[src/rtl/fractal_sync_pkg.sv]
// Shared fractal-sync types and helpers: level-base encoding and the CAM line record.
// CAM line fields are sized for the widest supported configuration; unused upper bits stay zero.
package fractal_sync_pkg;

  localparam int unsigned CAM_SIG_MAX_W = 16;
  localparam int unsigned CAM_AGE_MAX_W = 16;

  typedef struct packed {
    logic                     valid;
    logic [CAM_SIG_MAX_W-1:0] sig;
    logic [CAM_AGE_MAX_W-1:0] age;
  } cam_line_t;

  // Base signature of a tree level; a level that cannot fit returns an out-of-range base.
  function automatic int unsigned level_base(input int unsigned level, input int unsigned sig_width);
    int unsigned b;
    int unsigned r;
    if (level >= sig_width) return 32'(1) << sig_width;
    b = 32'(1) << level;
    r = b;
    for (int unsigned s = 3; s < 32; s += 3) r = r | (b >> s);
    return r & ~32'd1;
  endfunction

endpackage

[src/rtl/fractal_sync_sig_enc.sv]
// Combinational (level, id) -> signature encoder with range check.
module fractal_sync_sig_enc
  import fractal_sync_pkg::*;
#(
  parameter int unsigned LEVEL_WIDTH = 1,
  parameter int unsigned ID_WIDTH    = 1,
  parameter int unsigned N_SIG       = 4,
  parameter int unsigned SIG_WIDTH   = 2
) (
  input  logic [LEVEL_WIDTH-1:0] level_i,
  input  logic [ID_WIDTH-1:0]    id_i,
  output logic [SIG_WIDTH-1:0]   sig_c,
  output logic                   valid_c
);

  logic [32:0] sig_full;

  // Full-width sum so an overflowing level/id never aliases into a legal signature.
  always_comb begin
    sig_full = 33'(level_base(32'(level_i), SIG_WIDTH)) + 33'(id_i);
    sig_c    = SIG_WIDTH'(sig_full);
    valid_c  = (sig_full <= 33'(N_SIG - 1));
  end

endmodule

[src/rtl/fractal_sync_np_remote_cam.sv]
// N-port fractal-sync remote CAM: pairs same-signature requests per cycle and parks leftovers in a CAM.
// Stale-line eviction is compiled in with `define FRACTAL_SYNC_CAM_TIMEOUT_EN.
module fractal_sync_np_remote_cam
  import fractal_sync_pkg::*;
#(
  parameter int unsigned N_PORTS        = 2,
  parameter int unsigned LEVEL_WIDTH    = 1,
  parameter int unsigned ID_WIDTH       = 1,
  parameter int unsigned N_LINES        = 4,
  parameter int unsigned TIMEOUT_CYCLES = 1024,
  localparam int unsigned N_SIG     = 4 * (2 ** (ID_WIDTH + 2) - 1) / 6,
  localparam int unsigned SIG_WIDTH = $clog2(N_SIG),
  localparam int unsigned OCC_WIDTH = $clog2(N_LINES + 1)
) (
  input  logic                   clk_i,
  input  logic                   rst_ni,
  input  logic [LEVEL_WIDTH-1:0] level_i [N_PORTS],
  input  logic [ID_WIDTH-1:0]    id_i    [N_PORTS],
  input  logic [N_PORTS-1:0]     check_i,
  output logic [N_PORTS-1:0]     ready_o,
  output logic [N_PORTS-1:0]     rsp_valid_o,
  output logic [N_PORTS-1:0]     present_o,
  output logic [N_PORTS-1:0]     bypass_o,
  output logic [N_PORTS-1:0]     sig_err_o,
  output logic [OCC_WIDTH-1:0]   occupancy_o,
  output logic                   full_o,
  output logic                   timeout_o,
  output logic [SIG_WIDTH-1:0]   timeout_sig_o
);

  if (N_PORTS < 2) begin : g_chk_ports
    $error("N_PORTS must be at least 2");
  end
  if (N_LINES < N_PORTS) begin : g_chk_lines
    $error("N_LINES must be at least N_PORTS");
  end
  if (TIMEOUT_CYCLES < 1 || TIMEOUT_CYCLES >= 2 ** CAM_AGE_MAX_W) begin : g_chk_timeout
    $error("TIMEOUT_CYCLES out of range");
  end
  if (SIG_WIDTH > CAM_SIG_MAX_W) begin : g_chk_sig
    $error("SIG_WIDTH exceeds CAM line signature field");
  end

  logic [SIG_WIDTH-1:0] sig [N_PORTS];
  logic [N_PORTS-1:0]   sig_ok;
  logic [N_PORTS-1:0]   pair_c;
  logic [N_PORTS-1:0]   hit_c;
  logic [N_PORTS-1:0]   accept;
  logic [N_LINES-1:0]   hit_mask;
  logic [N_LINES-1:0]   alloc_mask;
  logic [OCC_WIDTH-1:0] n_hit;
  logic [OCC_WIDTH-1:0] n_alloc;
  logic [OCC_WIDTH-1:0] occ_d;
  cam_line_t            lines_q [N_LINES];
  cam_line_t            lines_d [N_LINES];

`ifdef FRACTAL_SYNC_CAM_TIMEOUT_EN
  localparam logic [CAM_AGE_MAX_W-1:0] AGE_MAX  = CAM_AGE_MAX_W'(TIMEOUT_CYCLES);
  localparam logic [CAM_AGE_MAX_W-1:0] AGE_ELIG = CAM_AGE_MAX_W'(TIMEOUT_CYCLES - 1);
  logic                 evict;
  logic [SIG_WIDTH-1:0] evict_sig;
`endif

  for (genvar p = 0; p < N_PORTS; p++) begin : g_enc
    fractal_sync_sig_enc #(
      .LEVEL_WIDTH (LEVEL_WIDTH),
      .ID_WIDTH    (ID_WIDTH),
      .N_SIG       (N_SIG),
      .SIG_WIDTH   (SIG_WIDTH)
    ) u_sig_enc (
      .level_i (level_i[p]),
      .id_i    (id_i[p]),
      .sig_c   (sig[p]),
      .valid_c (sig_ok[p])
    );
  end

  // Port resolution in ascending order: pair, then CAM hit, then allocate into a free line.
  always_comb begin
    logic lower_odd;
    logic higher_any;
    logic found;
    lower_odd  = 1'b0;
    higher_any = 1'b0;
    found      = 1'b0;
    lines_d    = lines_q;
    ready_o    = '0;
    pair_c     = '0;
    hit_c      = '0;
    hit_mask   = '0;
    alloc_mask = '0;
    n_hit      = '0;
    n_alloc    = '0;
`ifdef FRACTAL_SYNC_CAM_TIMEOUT_EN
    evict      = 1'b0;
    evict_sig  = '0;
    for (int unsigned l = 0; l < N_LINES; l++) begin
      if (lines_q[l].valid && lines_q[l].age < AGE_MAX)
        lines_d[l].age = lines_q[l].age + CAM_AGE_MAX_W'(1);
    end
`endif
    for (int unsigned p = 0; p < N_PORTS; p++) begin
      // Own check is never consulted, so a port's readiness cannot loop through its own valid.
      lower_odd  = 1'b0;
      higher_any = 1'b0;
      for (int unsigned q = 0; q < N_PORTS; q++) begin
        if (q != p && check_i[q] && sig_ok[q] && sig[q] == sig[p]) begin
          if (q < p) lower_odd = ~lower_odd;
          else       higher_any = 1'b1;
        end
      end
      found = 1'b0;
      if (!sig_ok[p]) begin
        ready_o[p] = 1'b1;
      end else if (lower_odd || higher_any) begin
        ready_o[p] = 1'b1;
        pair_c[p]  = 1'b1;
      end else begin
        for (int unsigned l = 0; l < N_LINES; l++) begin
          if (!found && lines_q[l].valid && lines_q[l].sig == CAM_SIG_MAX_W'(sig[p])) begin
            found      = 1'b1;
            ready_o[p] = 1'b1;
            hit_c[p]   = 1'b1;
            if (check_i[p]) begin
              lines_d[l].valid = 1'b0;
              hit_mask[l]      = 1'b1;
              n_hit            = n_hit + OCC_WIDTH'(1);
            end
          end
        end
        // Lines freed by a hit this cycle are still valid in lines_q, so they are not reused yet.
        for (int unsigned l = 0; l < N_LINES; l++) begin
          if (!found && !lines_q[l].valid && !alloc_mask[l]) begin
            found      = 1'b1;
            ready_o[p] = 1'b1;
            if (check_i[p]) begin
              lines_d[l]    = '{valid: 1'b1, sig: CAM_SIG_MAX_W'(sig[p]), age: '0};
              alloc_mask[l] = 1'b1;
              n_alloc       = n_alloc + OCC_WIDTH'(1);
            end
          end
        end
      end
    end
`ifdef FRACTAL_SYNC_CAM_TIMEOUT_EN
    // One eviction per cycle, lowest line first; a same-cycle hit takes precedence.
    for (int unsigned l = 0; l < N_LINES; l++) begin
      if (!evict && lines_q[l].valid && !hit_mask[l] && lines_q[l].age >= AGE_ELIG) begin
        evict            = 1'b1;
        evict_sig        = SIG_WIDTH'(lines_q[l].sig);
        lines_d[l].valid = 1'b0;
      end
    end
    occ_d = occupancy_o - n_hit - OCC_WIDTH'(evict) + n_alloc;
`else
    occ_d = occupancy_o - n_hit + n_alloc;
`endif
  end

  assign accept = check_i & ready_o;

  always_ff @(posedge clk_i or negedge rst_ni) begin
    if (!rst_ni) begin
      for (int unsigned l = 0; l < N_LINES; l++) lines_q[l] <= '0;
      occupancy_o <= '0;
      full_o      <= 1'b0;
      rsp_valid_o <= '0;
      present_o   <= '0;
      bypass_o    <= '0;
      sig_err_o   <= '0;
    end else begin
      lines_q     <= lines_d;
      occupancy_o <= occ_d;
      full_o      <= (occ_d == OCC_WIDTH'(N_LINES));
      rsp_valid_o <= accept;
      present_o   <= accept & sig_ok & (pair_c | hit_c);
      bypass_o    <= accept & sig_ok & pair_c;
      sig_err_o   <= accept & ~sig_ok;
    end
  end

`ifdef FRACTAL_SYNC_CAM_TIMEOUT_EN
  always_ff @(posedge clk_i or negedge rst_ni) begin
    if (!rst_ni) begin
      timeout_o     <= 1'b0;
      timeout_sig_o <= '0;
    end else begin
      timeout_o     <= evict;
      timeout_sig_o <= evict_sig;
    end
  end
`else
  assign timeout_o     = 1'b0;
  assign timeout_sig_o = '0;
`endif

endmodule

[config.mk]
export PLATFORM = ihp-sg13g2
export DESIGN_NAME = fractal_sync_np_remote_cam
export DESIGN_NICKNAME = d
export VERILOG_FILES = /design/src/rtl/fractal_sync_pkg.sv /design/src/rtl/fractal_sync_sig_enc.sv /design/src/rtl/fractal_sync_np_remote_cam.sv
export SDC_FILE = /design/constraint.sdc
export NUM_CORES = 1
export LEC_CHECK = 0
export BUFFER_PORTS_ARGS = -buffer_cell sg13g2_buf_4
export CAP_MARGIN = 20
export CORE_MARGIN = 20
export CORE_UTILIZATION = 40
export CTS_CLUSTER_DIAMETER = 40
export DETAILED_ROUTE_END_ITERATION = 7
export SLEW_MARGIN = 20
export SYNTH_ARGS = -nofsm -noshare
export SYNTH_HDL_FRONTEND = slang
export SYNTH_SLANG_ARGS = --single-unit
[constraint.sdc]
create_clock -name clk_i -period 3 [get_ports clk_i]
set_input_delay 0.75 -clock clk_i [delete_from_list [all_inputs] [get_ports clk_i]]
set_output_delay 0.75 -clock clk_i [all_outputs]
set_load 0.05 [all_outputs]
# Yosys cells after proc, flatten, opt, wreduce, memory -nomap -nowiden
# Cells that the tools add are included.
# word_totals
latchBits	0
romBits	0
out_inout_bits	17
regBits	144
ramBits	0
n_memories	0
inputBits	8
# op_classes
n_bitwise	27
n_mux	176
n_mul	0
reduce_logical	52
n_eq_ne	11
n_div	0
addsub	18
magnitude_cmp	2
shift	2
# op_table
operator	count
$mux W132	4
$mux W33	16
$mux W3	60
$eq A16 B2 Y1	8
$mux W1	94
$add A32 B1 Y33	2
$le A33 B2 Y1 const B	2
$or A32 B11 Y32	2
$or A32 B14 Y32	2
$or A32 B17 Y32	2
$or A32 B2 Y32	2
$or A32 B20 Y32	2
$or A32 B23 Y32	2
$or A32 B26 Y32	2
$or A32 B29 Y32	2
$or A32 B5 Y32	2
$or A32 B8 Y32	2
$shl A1 B1 Y32 const A	2
$add A3 B1 Y3 const B	14
$logic_and A1 B1 Y1	30
$logic_not A1 Y1	22
$and A2 B2 Y2	5
$mux W4	2
$eq A2 B2 Y1	2
5 further kinds	5

# Logic depth before layout (Yosys ltp)
# Gate-level depths: netlist (run 1).
# logic_depth
depth_word	82
ltp_mapped	14

# Modules after synthesis
# From an unflattened synthesis (run 1), not the netlist that was laid out.
# hier_totals
cells_unflattened	354
area_unflattened_um2	6609.4
# by_module_without_submodules
mod	cells_per_inst	instances	area_each_um2
fractal_sync_np_remote_cam	346	1	6551.3
fractal_sync_sig_enc	4	2	29.0

# Worst setup path after synthesis (run 1)
# OpenSTA, ideal clock, no wires.
# synth_timing
path_kind	input-to-output
from	input id_i[1] (netlist bit)
to	output ready_o[1]
setup_slack_ps	-17
n_path_buf	2
t_arrival_ps	2267
path_stages	10
path_cell_list	buf_8 -> xnor2_1 -> and4_2 -> a221oi_1 -> and4_2 -> buf_8 -> nand2b_2 -> nor2_1 -> or2_1 -> nand4_1
# synth_via
elab_chain_len	52
# synth_rtl
element	line	text
start, declared	fractal_sync_np_remote_cam.sv:18	input logic [ID_WIDTH-1:0] id_i [N_PORTS],
$add A32 B1 Y33 (*)	fractal_sync_sig_enc.sv:20	sig_full = 33'(level_base(32'(level_i), SIG_WIDTH)) + 33'(id_i);
$eq A16 B2 Y1	fractal_sync_np_remote_cam.sv:120	if (!found && lines_q[l].valid && lines_q[l].sig == CAM_SIG_MAX_W'(sig[p])) begin
$logic_and A1 B1 Y1	fractal_sync_np_remote_cam.sv:120	
$mux W1	fractal_sync_np_remote_cam.sv:120	
$mux W1	fractal_sync_np_remote_cam.sv:115	end else if (lower_odd || higher_any) begin
$mux W1	fractal_sync_np_remote_cam.sv:113	if (!sig_ok[p]) begin
$logic_not A1 Y1	fractal_sync_np_remote_cam.sv:120	
$logic_and A1 B1 Y1 (2 in series)	fractal_sync_np_remote_cam.sv:120	
(+34 left out)	n/a	
$mux W1	fractal_sync_np_remote_cam.sv:133	if (!found && !lines_q[l].valid && !alloc_mask[l]) begin
$mux W1	fractal_sync_np_remote_cam.sv:115	
$mux W1	fractal_sync_np_remote_cam.sv:113	
$logic_not A1 Y1	fractal_sync_np_remote_cam.sv:133	
$logic_and A1 B1 Y1 (2 in series)	fractal_sync_np_remote_cam.sv:133	
$mux W1	fractal_sync_np_remote_cam.sv:133	
$mux W1 (*)	fractal_sync_np_remote_cam.sv:115	
$mux W1 (*)	fractal_sync_np_remote_cam.sv:113	
end, declared	fractal_sync_np_remote_cam.sv:20	output logic [N_PORTS-1:0] ready_o,
# Every way passes the cells marked *; elsewhere a longest branch is shown, timed or not. The select of a mux whose other input is x is not followed.

# Worst setup path in the final report (run 1)
# Same ends and word-level chain as after synthesis.

==> impl_results.md, run 1 <==
- Post-DR vias/cell: 6.33
- CP arrival: 2.09 ns
- Share of the synthesized area in the top cell type: 57.1%
- Area contributors post-synth: dfrbpq_1 (57%), and2_1 (6.3%), xor2_1 (4.0%), nand2_1 (3.5%), nor3_1 (2.3%)
- Post-synthesis compound-gate area fraction: 5.54%
- Number of max-fanout violations in the final report: 1
- Worst Clk Skew: 0.0130 ns
- Metal3 routed WL: 4720 µm
- FMAX: 352 MHz
- Clock input transition at the sequential cells of the worst setup and hold paths: 0.03 ns
- TritonCTS sink count: 77
- Setup violation total in the final timing report: 0
- Final Net Count: 413
- Post-route DRC: 0
- Ratio of cells with drive above 1 in the final layout: 11.6%
- Violated checks: max-fanout violations
- Total of warnings raised by yosys: 1
- Area share of xor/xnor cells in the synthesized design: 5.93%
- Setup Fix Bufs, Post-CTS: 0
- Classification of the worst-slack hold path: reg -> reg
- Outcome: finished with violations
- CTS root buf: buf_4
- Remaining max-slew budget at the tightest pin: 84.3%
- Wire length on Metal2: 4990 µm
- Global-route wire length before repair: 16,700 µm
- Final Hold Fails: 0
- Measured slew at the worst slew-check pin: 0.394 ns
- Worst slack on hold paths: 0.272 ns
- Maximum net fanout on the critical path: 7
- Maximum number of pins on one net before global-route repair: 17
- CTS tree: done
- Total length of routed Metal4 wires: 217 µm
- Post-layout minimum cycle time: 2.84 ns
- Cell type of the slowest stage on the worst timing path: and4_2
- Number of H-tree levels: 4
- Post-cts gate resize count: 0
- Last weighted congestion value of the routability-driven placer: 0.506
- Total standard cell area after synthesis: 6610 µm²
- HPWL after detailed placement: 7660 µm
- Total die area: 28,400 µm²
- Critical path's top delay family: simple AND/OR/NAND/NOR gates
- Buffering stage count on the worst path with inverters included: 3
- Reported max-cap violation count: 0
- Ys flop type: dfrbpq_1
- Hold buffer count at cts: 0
- Timing startpoint of the critical path: id_i[1]
- Mux contribution to synthesized area: 0.824%
- Worst R2R Start: lines_q[62]
- Core ar.: 16,000 µm²
- Top Ports: 25
- Number of instances in the synthesized netlist: 351
- Leak Pwr: 582 nW
- Initial antenna violation count: 0
- Max-slew violation total from the final report: 0
- Total Routed Length: 9930 µm
- Total Negative Setup Slacks: 0 ns
- Cell repeated most along the worst path: nand2_1
- Start point of the worst min-delay path: lines_q[88]
- Share of synthesized cell area in and, or, nand and nor gates: 25.8%
- Final Power: 3.31 mW
- Number of cells in the finished layout apart from fillers: 406
- Total global routing overflow: 0
- Number of well-tap cells placed: 0
- Clock Latency Late Sink: 0.34 ns
- Initial DRC count: 110
- Capturing element type of the critical path: primary output
- Startpoint type of the worst setup path: primary input
- Total instance count after detailed placement: 386
- Post-synthesis cell type with the largest combined area: dfrbpq_1
- Length of the first detailed-routing pass in iterations: 4
- Combinational family with the most area after synthesis: simple AND/OR/NAND/NOR gates
- Worst path required time: 2.25 ns
- Critical path class: in -> out
- Final period util: 94.8%
- Number of buffers on the longest clock path: 2
- Post-synthesis register bit count: 77
- Final design utilization: 45.6%
- Area growth from synthesis to layout: 10.3%
- Unrepaired setup endpoints after global routing: no
- Total clock buffers created by CTS: 17
- Critical Path Max Stage Delay: 0.25 ns
- Antenna diode instance count: 0
- Input/output buffers: 19
- Power density over the cells: 455 nW/µm²
- Number of distinct library cell variants in the gate-level netlist after synthesis: 35
- Global Route Usage Sum: 5.12%
- Average cell area after synthesis: 18.8 µm²
- Sequential fraction of the synthesis area: 57.1%
- Mean routed wirelength per cell: 24.5 µm
- Die Wd: 169 µm
- Site row count: 33
- Antenna Nets Post-Route: 0
- Die Span Y: 169 µm
- Ordered list of cells on the worst path: buf_4, buf_1, xor2_1, or4_1, and4_2, nand2_1, nand2_1, nand2_1, o21ai_1, nand4_1, buf_4
- Via total after detailed routing: 2,572
- Via count of the first global-routing pass: 2,817
- Initial standard-cell utilization of the core: 41.3%
- VDD IR max: 6390 µV
[routing by layer]
metal   part of all wire, %  vias to the layer above  track usage (%)
Metal2                   50                     1174             12.3
Metal1                    -                     1353                -
Metal5                    0                        -                0
Metal4                  2.2                        0           0.0484
Metal3                   48                       45             8.51
[power breakdown]
part,internal (mW),switching [mW]
Sequential,1.58,0.0735
Clock,0.404,0.258
Combinational,0.410,0.590
[stage by stage]
| stage | instance area, µm² | setup WS [ns] |
|---|---|---|
| after floorplan | 6640 | 0.00379 |
| after global placement | 6880 | 0.201 |
| after detailed placement | 6880 | 0.161 |
| after CTS | 7290 | 0.159 |
| after global routing | 7290 | 0.0417 |
| final | 7290 | 0.156 |
[flip-flops by register name, indices dropped and copies added (netlist names)]
register,flops
bypass_o,1
occupancy_o,3
rsp_valid_o,2
present_o,2
full_o,1
lines_q,68
[Yosys cell counts (4+ instances only)]
master / instances
a21oi_1: 10
a22oi_1: 10
and2_1: 46
buf_1: 12
buf_8: 5
dfrbpq_1: 77
inv_1: 9
nand2_1: 32
nand3_1: 4
nand4_1: 4
nor2_1: 19
nor2b_1: 16
nor3_1: 17
nor4_1: 12
nor4_2: 6
o21ai_1: 11
or2_1: 6
xnor2_1: 9
xor2_1: 18
[area by class of cell]
| class | count | area, µm² |
|---|---|---|
| timing repair buffer | 50 | 501 |
| fill | 944 | 8700 |
| multi-input combinational | 245 | 2520 |
| inverter | 9 | 49.0 |
| clock inverter | 3 | 16.3 |
| tie | 5 | 36.3 |
| clock buffer | 17 | 392 |
| sequential | 77 | 3770 |
[worst paths after layout]
check	to	slack, ns	cells after the start
hold / removal	lines_q[88]	0.27	1
hold reg to reg	lines_q[88]	0.27	1
setup reg to reg	full_o	0.80	12
min in group asynchronous	lines_q[64]	0.61	1
setup / recovery	ready_o[1]	0.16	11
max in group asynchronous	lines_q[129]	1.70	4
[cell families (layout without fill, tap and decap cells)]
kind of cell / count (synthesis) / count (layout)
compound gates: 36 / 36
buf+inv: 28 / 79
mux: 3 / 3
other cells: 1 / 5
xor+xnor: 27 / 27
flops: 77 / 77
simple gates: 179 / 179
[cells in the final DEF (no fill, tap or decap), types with 11 or more instances in the layout]
cell	synthesis	routed
buf_1	12	31
xor2_1	18	18
nor4_1	12	12
inv_1	9	12
nor2_1	19	19
o21ai_1	11	11
nor2b_1	16	16
dfrbpq_1	77	77
nand2_1	32	32
nor3_1	17	17
and2_1	46	46
buf_4	0	20
buf_8	5	16
Power figures use the tool's default switching activity.
==> run 2, diff against run 1 <==
--- a/config.mk
+++ b/config.mk
@@ -6,7 +6,6 @@
 export NUM_CORES = 1
 export LEC_CHECK = 0
 export BUFFER_PORTS_ARGS = -buffer_cell sg13g2_buf_4
-export CAP_MARGIN = 20
 export CORE_MARGIN = 20
 export CORE_UTILIZATION = 40
 export CTS_CLUSTER_DIAMETER = 40
==> constraint.sdc (replaced) <==
create_clock -name clk_i -period 3 [get_ports clk_i]
set_input_delay 0 -clock clk_i [delete_from_list [all_inputs] [get_ports clk_i]]
set_output_delay 0 -clock clk_i [all_outputs]
set_load 0.05 [all_outputs]
==> impl_results.md, run 2 (synthesis results as in run 1) <==
- Outcome: finished with violations (unchanged)
- Violated checks: max-fanout violations (unchanged)
- Final Net Count: 412 (was 413)
- Number of well-tap cells placed: 0 (unchanged)
- Last weighted congestion value of the routability-driven placer: 0.487 (was 0.506)
- Top flop regs: lines_q x68, occupancy_o x3 (unchanged)
- Startpoint type of the worst setup path: flip-flop (was primary input)
- Total global routing overflow: 0 (unchanged)
- Worst path setup slack after routing: 0.803 ns (was 0.156 ns)
- Critical path class: reg -> reg (was in -> out)
- Post-DR vias/cell: 6.31 (was 6.33)
- Clock input transition at the sequential cells of the worst setup and hold paths: 0.03 ns (about the same)
- Number of buffers on the longest clock path: 2 (unchanged)
- Die Span Y: 169 µm (unchanged)
- Number of H-tree levels: 4 (unchanged)
- Maximum number of pins on one net before global-route repair: 17 (unchanged)
- Most frequent cells in the layout: dfrbpq_1 (77), and2_1 (46), nand2_1 (32) (unchanged)
- Unrepaired setup endpoints after global routing: no (unchanged)
- Worst slack on hold paths: 0.0897 ns (was 0.272 ns)
- Remaining max-slew budget at the tightest pin: 86.4% (was 84.3%)
- Dpl ws: 0.770 ns (was 0.161 ns)
- Most flop-heavy register: lines_q (unchanged)
- Top Ports: 25 (unchanged)
- Reported max-cap violation count: 0 (unchanged)
- Portion of total power attributed to the clock network: 20.1% (was 20.0%)
- Ratio of cells with drive above 1 in the final layout: 11.6% (about the same)
- Post-route DRC: 0 (unchanged)
- Initial standard-cell utilization of the core: 41.3% (unchanged)
- Antenna diode instance count: 0 (unchanged)
- Worst Clk Skew: 0.00501 ns (was 0.0130 ns)
- Setup Fix Bufs, Post-CTS: 0 (unchanged)
- Total clock buffers created by CTS: 17 (unchanged)
- Global Route Usage Sum: 5.12% (about the same)
- Setup violation total in the final timing report: 0 (unchanged)
- CP arrival: 2.41 ns (was 2.09 ns)
- CTS tree: done (unchanged)
- Final design utilization: 45.8% (was 45.6%)
- Input/output buffers: 19 (unchanged)
- Core ar.: 16,000 µm² (unchanged)
- Capturing element type of the critical path: flip-flop (was primary output)
- Post-layout minimum cycle time: 2.20 ns (was 2.84 ns)
- Die Wd: 169 µm (unchanged)
- Initial DRC count: 120 (was 110)
- Total Negative Setup Slacks: 0 ns (unchanged)
- Mean routed wirelength per cell: 24.3 µm (was 24.5 µm)
- Final Power: 3.31 mW (about the same)
- Via count of the first global-routing pass: 2,752 (was 2,817)
- Setup slack, reg-to-reg: 0.80 ns (about the same)
- Internal power of the cells: 2.39 mW (unchanged)
- Total die area: 28,400 µm² (unchanged)
- Length of the first detailed-routing pass in iterations: 4 (unchanged)
- Leak Pwr: 584 nW (was 582 nW)
- Final Hold Fails: 0 (unchanged)
- Power density over the cells: 453 nW/µm² (was 455 nW/µm²)
- Area growth from synthesis to layout: 10.7% (was 10.3%)
- TritonCTS sink count: 77 (unchanged)
- Max-slew violation total from the final report: 0 (unchanged)
- Switching share of power: 27.8% (about the same)
- Via total after detailed routing: 2,557 (was 2,572)
- CTS root buf: buf_4 (unchanged)
- Antenna Nets Post-Route: 0 (unchanged)
- Initial antenna violation count: 0 (unchanged)
- FMAX: 455 MHz (was 352 MHz)
- Combinational group share of total power: 30.3% (was 30.2%)
- HPWL after detailed placement: 7350 µm (was 7660 µm)
- Sw Pwr: 0.919 mW (was 0.921 mW)
- Final period util: 73.2% (was 94.8%)
- Total Routed Length: 9840 µm (was 9930 µm)
- Worst path required time: 3.21 ns (was 2.25 ns)
- Site row count: 33 (unchanged)
- Reg power frac: 49.6% (was 49.8%)
- Leading cell type in the layout, fill and taps excluded: dfrbpq_1 (unchanged)
- Classification of the worst-slack hold path: in -> reg (was reg -> reg)
- Clock Latency Late Sink: 0.34 ns (about the same)
- Number of max-fanout violations in the final report: 1 (unchanged)
- Measured slew at the worst slew-check pin: 0.342 ns (was 0.394 ns)
- Post-cts gate resize count: 0 (unchanged)
- Max FFs per register: 68 (unchanged)
- VDD IR max: 7800 µV (was 6390 µV)
- Maximum net fanout on the critical path: 8 (was 7)
- Global-route wire length before repair: 16,600 µm (was 16,700 µm)
run 2: cell types whose count changed in the layout (fill, tap and decap cells not counted):
cell / change
dlygate4sd3_1: +4
buf_1: -5
run 2: cell type report:
type | instances | area (µm²)
sequential | 77 | 3770
tie | 5 | 36.3
clock inverter | 3 | 16.3
clock buffer | 17 | 392
inverter | 9 | 49.0
multi-input combinational | 245 | 2520
fill | 929 | 8670
timing repair buffer | 49 | 530
run 2: power groups by stage:
stage,logic [mW],clock network (mW),registers (mW)
floorplan,0.737,0,1.71
global placement,0.984,0,1.65
detailed placement,0.998,0,1.66
CTS,1.01,0.685,1.64
global route,1.11,0.728,1.65
finish,1.00,0.667,1.64
run 2: final timing paths:
path                                  start            to  depth (start not counted)
worst max-delay path            lines_q[95]        full_o                         12
worst min-delay path                id_i[0]   lines_q[49]                          4
worst max register to register  lines_q[95]        full_o                         12
worst min register to register  lines_q[55]   lines_q[55]                          1
max in group asynchronous            rst_ni  lines_q[118]                          5
min in group asynchronous            rst_ni   lines_q[61]                          2
run 2: what timing repair did:
action,CTS,global route
hold buffers,4,0
endpoints found under the setup margin,0,0
endpoints found under the hold margin,12,0
run 2: metrics by stage:
step / instances / area (µm²)
CTS: 405 / 7320
detailed placement: 381 / 6840
global route: 405 / 7320
global placement: 381 / 6840
finish: 405 / 7320
floorplan: 355 / 6640
run 2: worst max-delay path, stage by stage (launching register included):
cell and delay, ns:
dfrbpq_1 0.19, nor4_2 0.14, nand4_1 0.25, nor4_2 0.31, nor4_2 0.13, buf_1 0.16
nand2b_1 0.12, nor3_1 0.06, o21ai_1 0.17, xnor2_1 0.27, and2_1 0.14, a21oi_1 0.07
a21oi_1 0.07
run 2: routing by layer:
metal,share of wire (%),vias to the layer above,track usage (%),wire [µm]
Metal4,1.3,0,0,129
Metal2,49,1178,11.9,4840
Metal5,0,-,0,0
Metal3,49,28,8.92,4860
Metal1,-,1351,-,-
==> run 3, diff against run 2 <==
--- a/config.mk
+++ b/config.mk
@@ -5,6 +5,7 @@
 export SDC_FILE = /design/constraint.sdc
 export NUM_CORES = 1
 export LEC_CHECK = 0
+export ABC_AREA = 1
 export BUFFER_PORTS_ARGS = -buffer_cell sg13g2_buf_4
 export CORE_MARGIN = 20
 export CORE_UTILIZATION = 40
==> constraint.sdc (replaced) <==
create_clock -name clk_i -period 1.76 [get_ports clk_i]
set_input_delay 0 -clock clk_i [delete_from_list [all_inputs] [get_ports clk_i]]
set_output_delay 0 -clock clk_i [all_outputs]
set_load 0.05 [all_outputs]
==> impl_results.md, run 3 <==
- Number of buffers on the longest clock path: 2 (unchanged)
- Total instance count after detailed placement: 712 (was 381)
- Number of instances in the synthesized netlist: 505 (was 351)
- Number of cells in the finished layout apart from fillers: 813 (was 405)
- Capturing element type of the critical path: flip-flop (unchanged)
- Ordered list of cells on the worst path: xor2_1, nor2_2, nand3_1, nand2_2, nor2_2, buf_1, nand4_1, nor2_2, nor2_2, nor2_2, nand2b_2, nor2_2, nand2_2, nand2_2, nand2_2, nand2_2, nand2_2, nand3_1, buf_4, nand2_2, xnor2_1, nor2_2, nor2b_2 (was nor4_2, nand4_1, nor4_2, nor4_2, buf_1, nand2b_1, nor3_1, o21ai_1, xnor2_1, and2_1, a21oi_1, a21oi_1)
- Antenna Nets Post-Route: 0 (unchanged)
- Post-route DRC: 0 (unchanged)
- Most instantiated cells after synthesis: dfrbpq_1 (77), nor2_1 (72), nand2_1 (67) (was dfrbpq_1 (77), and2_1 (46), nand2_1 (32))
- Leading cell type by number of instances after synthesis: dfrbpq_1 (unchanged)
- Length of the first detailed-routing pass in iterations: 4 (unchanged)
- Site row count: 35 (was 33)
- Reported max-cap violation count: 0 (unchanged)
- Leading cell type in the layout, fill and taps excluded: buf_1 (was dfrbpq_1)
- CTS tree: done (unchanged)
- Clock input transition at the sequential cells of the worst setup and hold paths: 0.04 ns (was 0.03 ns)
- Max-slew violation total from the final report: 0 (unchanged)
- Area contributors post-synth: dfrbpq_1 (50%), nor2_1 (6.9%), nand2_1 (6.4%), nor2b_1 (6.3%), nand3_1 (3.6%) (was dfrbpq_1 (57%), and2_1 (6.3%), xor2_1 (4.0%), nand2_1 (3.5%), nor3_1 (2.3%))
- CP arrival: 2.57 ns (was 2.41 ns)
- Classification of the worst-slack hold path: in -> reg (unchanged)
- Total clock buffers created by CTS: 17 (unchanged)
- Remaining max-slew budget at the tightest pin: 90.5% (was 86.4%)
- Die Wd: 178 µm (was 169 µm)
- Total Routed Length: 15,800 µm (was 9840 µm)
- CTS root buf: buf_4 (unchanged)
- Total of warnings raised by yosys: 1 (unchanged)
- Top flop regs: lines_q x68, occupancy_o x3 (unchanged)
- Most frequent cells in the layout: buf_1 (247), dfrbpq_1 (72), nor2_1 (51), nor2b_1 (51), inv_1 (50) (was dfrbpq_1 (77), and2_1 (46), nand2_1 (32))
- Max FFs per register: 68 (unchanged)
- Initial antenna violation count: 0 (unchanged)
- Number of distinct library cell variants in the gate-level netlist after synthesis: 32 (was 35)
- Total Negative Setup Slacks: -9.66 ns (was 0 ns)
- Total global routing overflow: 0 (unchanged)
- Most flop-heavy register: lines_q (unchanged)
- Total standard cell area after synthesis: 7590 µm² (was 6610 µm²)
- Violated checks: max-fanout violations, negative setup slack (was max-fanout violations)
- Die Span Y: 178 µm (was 169 µm)
- Input/output buffers: 19 (unchanged)
- Final design utilization: 58.4% (was 45.8%)
- Worst Clk Skew: 0.00564 ns (was 0.00501 ns)
- FMAX: 427 MHz (was 455 MHz)
- Final Hold Fails: 0 (unchanged)
- Ratio of cells with drive above 1 in the final layout: 20.5% (was 11.6%)
- Maximum net fanout on the critical path: 7 (was 8)
- Share of the synthesized area in the top cell type: 49.7% (was 57.1%)
- Number of well-tap cells placed: 0 (unchanged)
- Last weighted congestion value of the routability-driven placer: 0.476 (was 0.487)
- Post-synthesis register bit count: 77 (unchanged)
- VDD IR max: 9940 µV (was 7800 µV)
- Global Route Usage Sum: 7.26% (was 5.12%)
- Mean routed wirelength per cell: 19.4 µm (was 24.3 µm)
- Global-route wire length before repair: 26,200 µm (was 16,600 µm)
- Leak Pwr: 542 nW (was 584 nW)
- TritonCTS sink count: 77 (unchanged)
- Post-DR vias/cell: 5.30 (was 6.31)
- Antenna diode instance count: 0 (unchanged)
- Worst slack on hold paths: 0.0224 ns (was 0.0897 ns)
- Clock Latency Late Sink: 0.34 ns (about the same)
- Final Net Count: 810 (was 412)
- Worst path required time: 1.98 ns (was 3.21 ns)
- Top Ports: 25 (unchanged)
- Average cell area after synthesis: 15.0 µm² (was 18.8 µm²)
- Buffering stage count on the worst path with inverters included: 2 (was 1)
- Cell type of the slowest stage on the worst timing path: dfrbpq_2 (was nor4_2)
- Via total after detailed routing: 4,306 (was 2,557)
- Via count of the first global-routing pass: 4,439 (was 2,752)
- Number of max-fanout violations in the final report: 1 (unchanged)
- Outcome: finished with violations (unchanged)
- Setup violation total in the final timing report: 53 (was 0)
- Core ar.: 18,200 µm² (was 16,000 µm²)
- Ys flop type: dfrbpq_1 (unchanged)
- Critical path class: reg -> reg (unchanged)
- Post-synthesis cell type with the largest combined area: dfrbpq_1 (unchanged)
- Startpoint type of the worst setup path: flip-flop (unchanged)
- Sequential fraction of the synthesis area: 49.7% (was 57.1%)
- Maximum number of pins on one net before global-route repair: 17 (unchanged)
- Count of filler cells inserted in the layout: 975 (was 929)
- Post-layout minimum cycle time: 2.34 ns (was 2.20 ns)
- Total die area: 31,600 µm² (was 28,400 µm²)
- Initial standard-cell utilization of the core: 41.8% (was 41.3%)
- Initial DRC count: 226 (was 120)
- Worst path setup slack after routing: -0.582 ns (was 0.803 ns)
- Measured slew at the worst slew-check pin: 0.239 ns (was 0.342 ns)
- Critical Path Max Stage Delay: 0.20 ns (was 0.31 ns)
- Power density over the cells: 758 nW/µm² (was 453 nW/µm²)
- Area growth from synthesis to layout: 39.8% (was 10.7%)
- Number of H-tree levels: 4 (unchanged)
- Unrepaired setup endpoints after global routing: yes (was no)
- Critical path's top delay family: simple AND/OR/NAND/NOR gates (unchanged)
- Final period util: 133% (was 73.2%)
- HPWL after detailed placement: 10,900 µm (was 7350 µm)
run 3: cell types whose count changed after synthesis, moves of 12 or more:
cell	change
nor2_1	+53
and2_1	-46
inv_1	+40
nor2b_1	+37
nand2_1	+35
nand3_1	+26
nand2_2	+21
o21ai_1	+12
run 3: per-stage QoR:
step | worst slack (ns) | total power, mW | area [µm²]
final | -0.582 | 8.04 | 10600
after CTS | -0.450 | 7.78 | 10500
after global placement | -0.466 | 5.89 | 9160
after detailed placement | -0.587 | 6.00 | 9160
after floorplan | -0.256 | 4.87 | 7650
after global routing | -0.768 | 8.54 | 10600
run 3: per-layer routing:
metal	up-vias	GRT usage [%]	wire length [µm]
Metal1	2255	-	-
Metal2	1897	19.1	8350
Metal3	154	10.3	6300
Metal4	0	0.866	1150
Metal5	-	0	0
run 3: tightest hold or removal path: stages:
cell and delay (ns):
buf_4 0.09, buf_1 0.10, a22oi_1 0.09, o21ai_1 0.05
run 3: final timing paths:
check,startpoint,to,slack (ns),depth (start not counted)
max in group asynchronous,rst_ni,bypass_o[0],0.98,4
min,id_i[1],lines_q[49],0.02,4
max reg2reg,lines_q[50],full_o,-0.58,23
min in group asynchronous,rst_ni,lines_q[26],0.25,2
max,lines_q[50],full_o,-0.58,23
min reg2reg,lines_q[21],lines_q[21],0.27,1
run 3: cells by family (layout without fill, tap and decap cells):
logic type,Yosys count,count (layout),synth area share (%)
buffers and inverters,76,380,8.03
XOR/XNOR,22,22,4.21
AND/OR/NAND/NOR,278,278,31.2
other,1,5,0.0957
flip-flops,77,77,49.7
AO/OA/AOI/OAI,51,51,6.76
run 3: layout make-up:
type	instances	area (µm²)	share of cell area, %
Clock inverter	3	16.3	0.154
Timing Repair Buffer	294	2560	24.2
Multi-Input combinational cell	351	3420	32.2
Clock buffer	27	464	4.38
Inverter	56	328	3.10
Tie cell	5	36.3	0.342
Sequential cell	77	3780	35.6
run 3: power breakdown:
part	internal (mW)	switching (mW)	total, mW
clock	0.754	0.490	1.24
combinational	1.80	2.18	3.98
sequential	2.74	0.0843	2.82
total	5.29	2.75	8.04
run 3: what timing repair did:
action,in CTS,in global routing
cloned,0,0
setup buffers,79,13
resized for setup,31,48
hold buffers,6,4
setup endpoints to repair,38,74
endpoints found under the hold margin,12,2
pin swaps,19,27
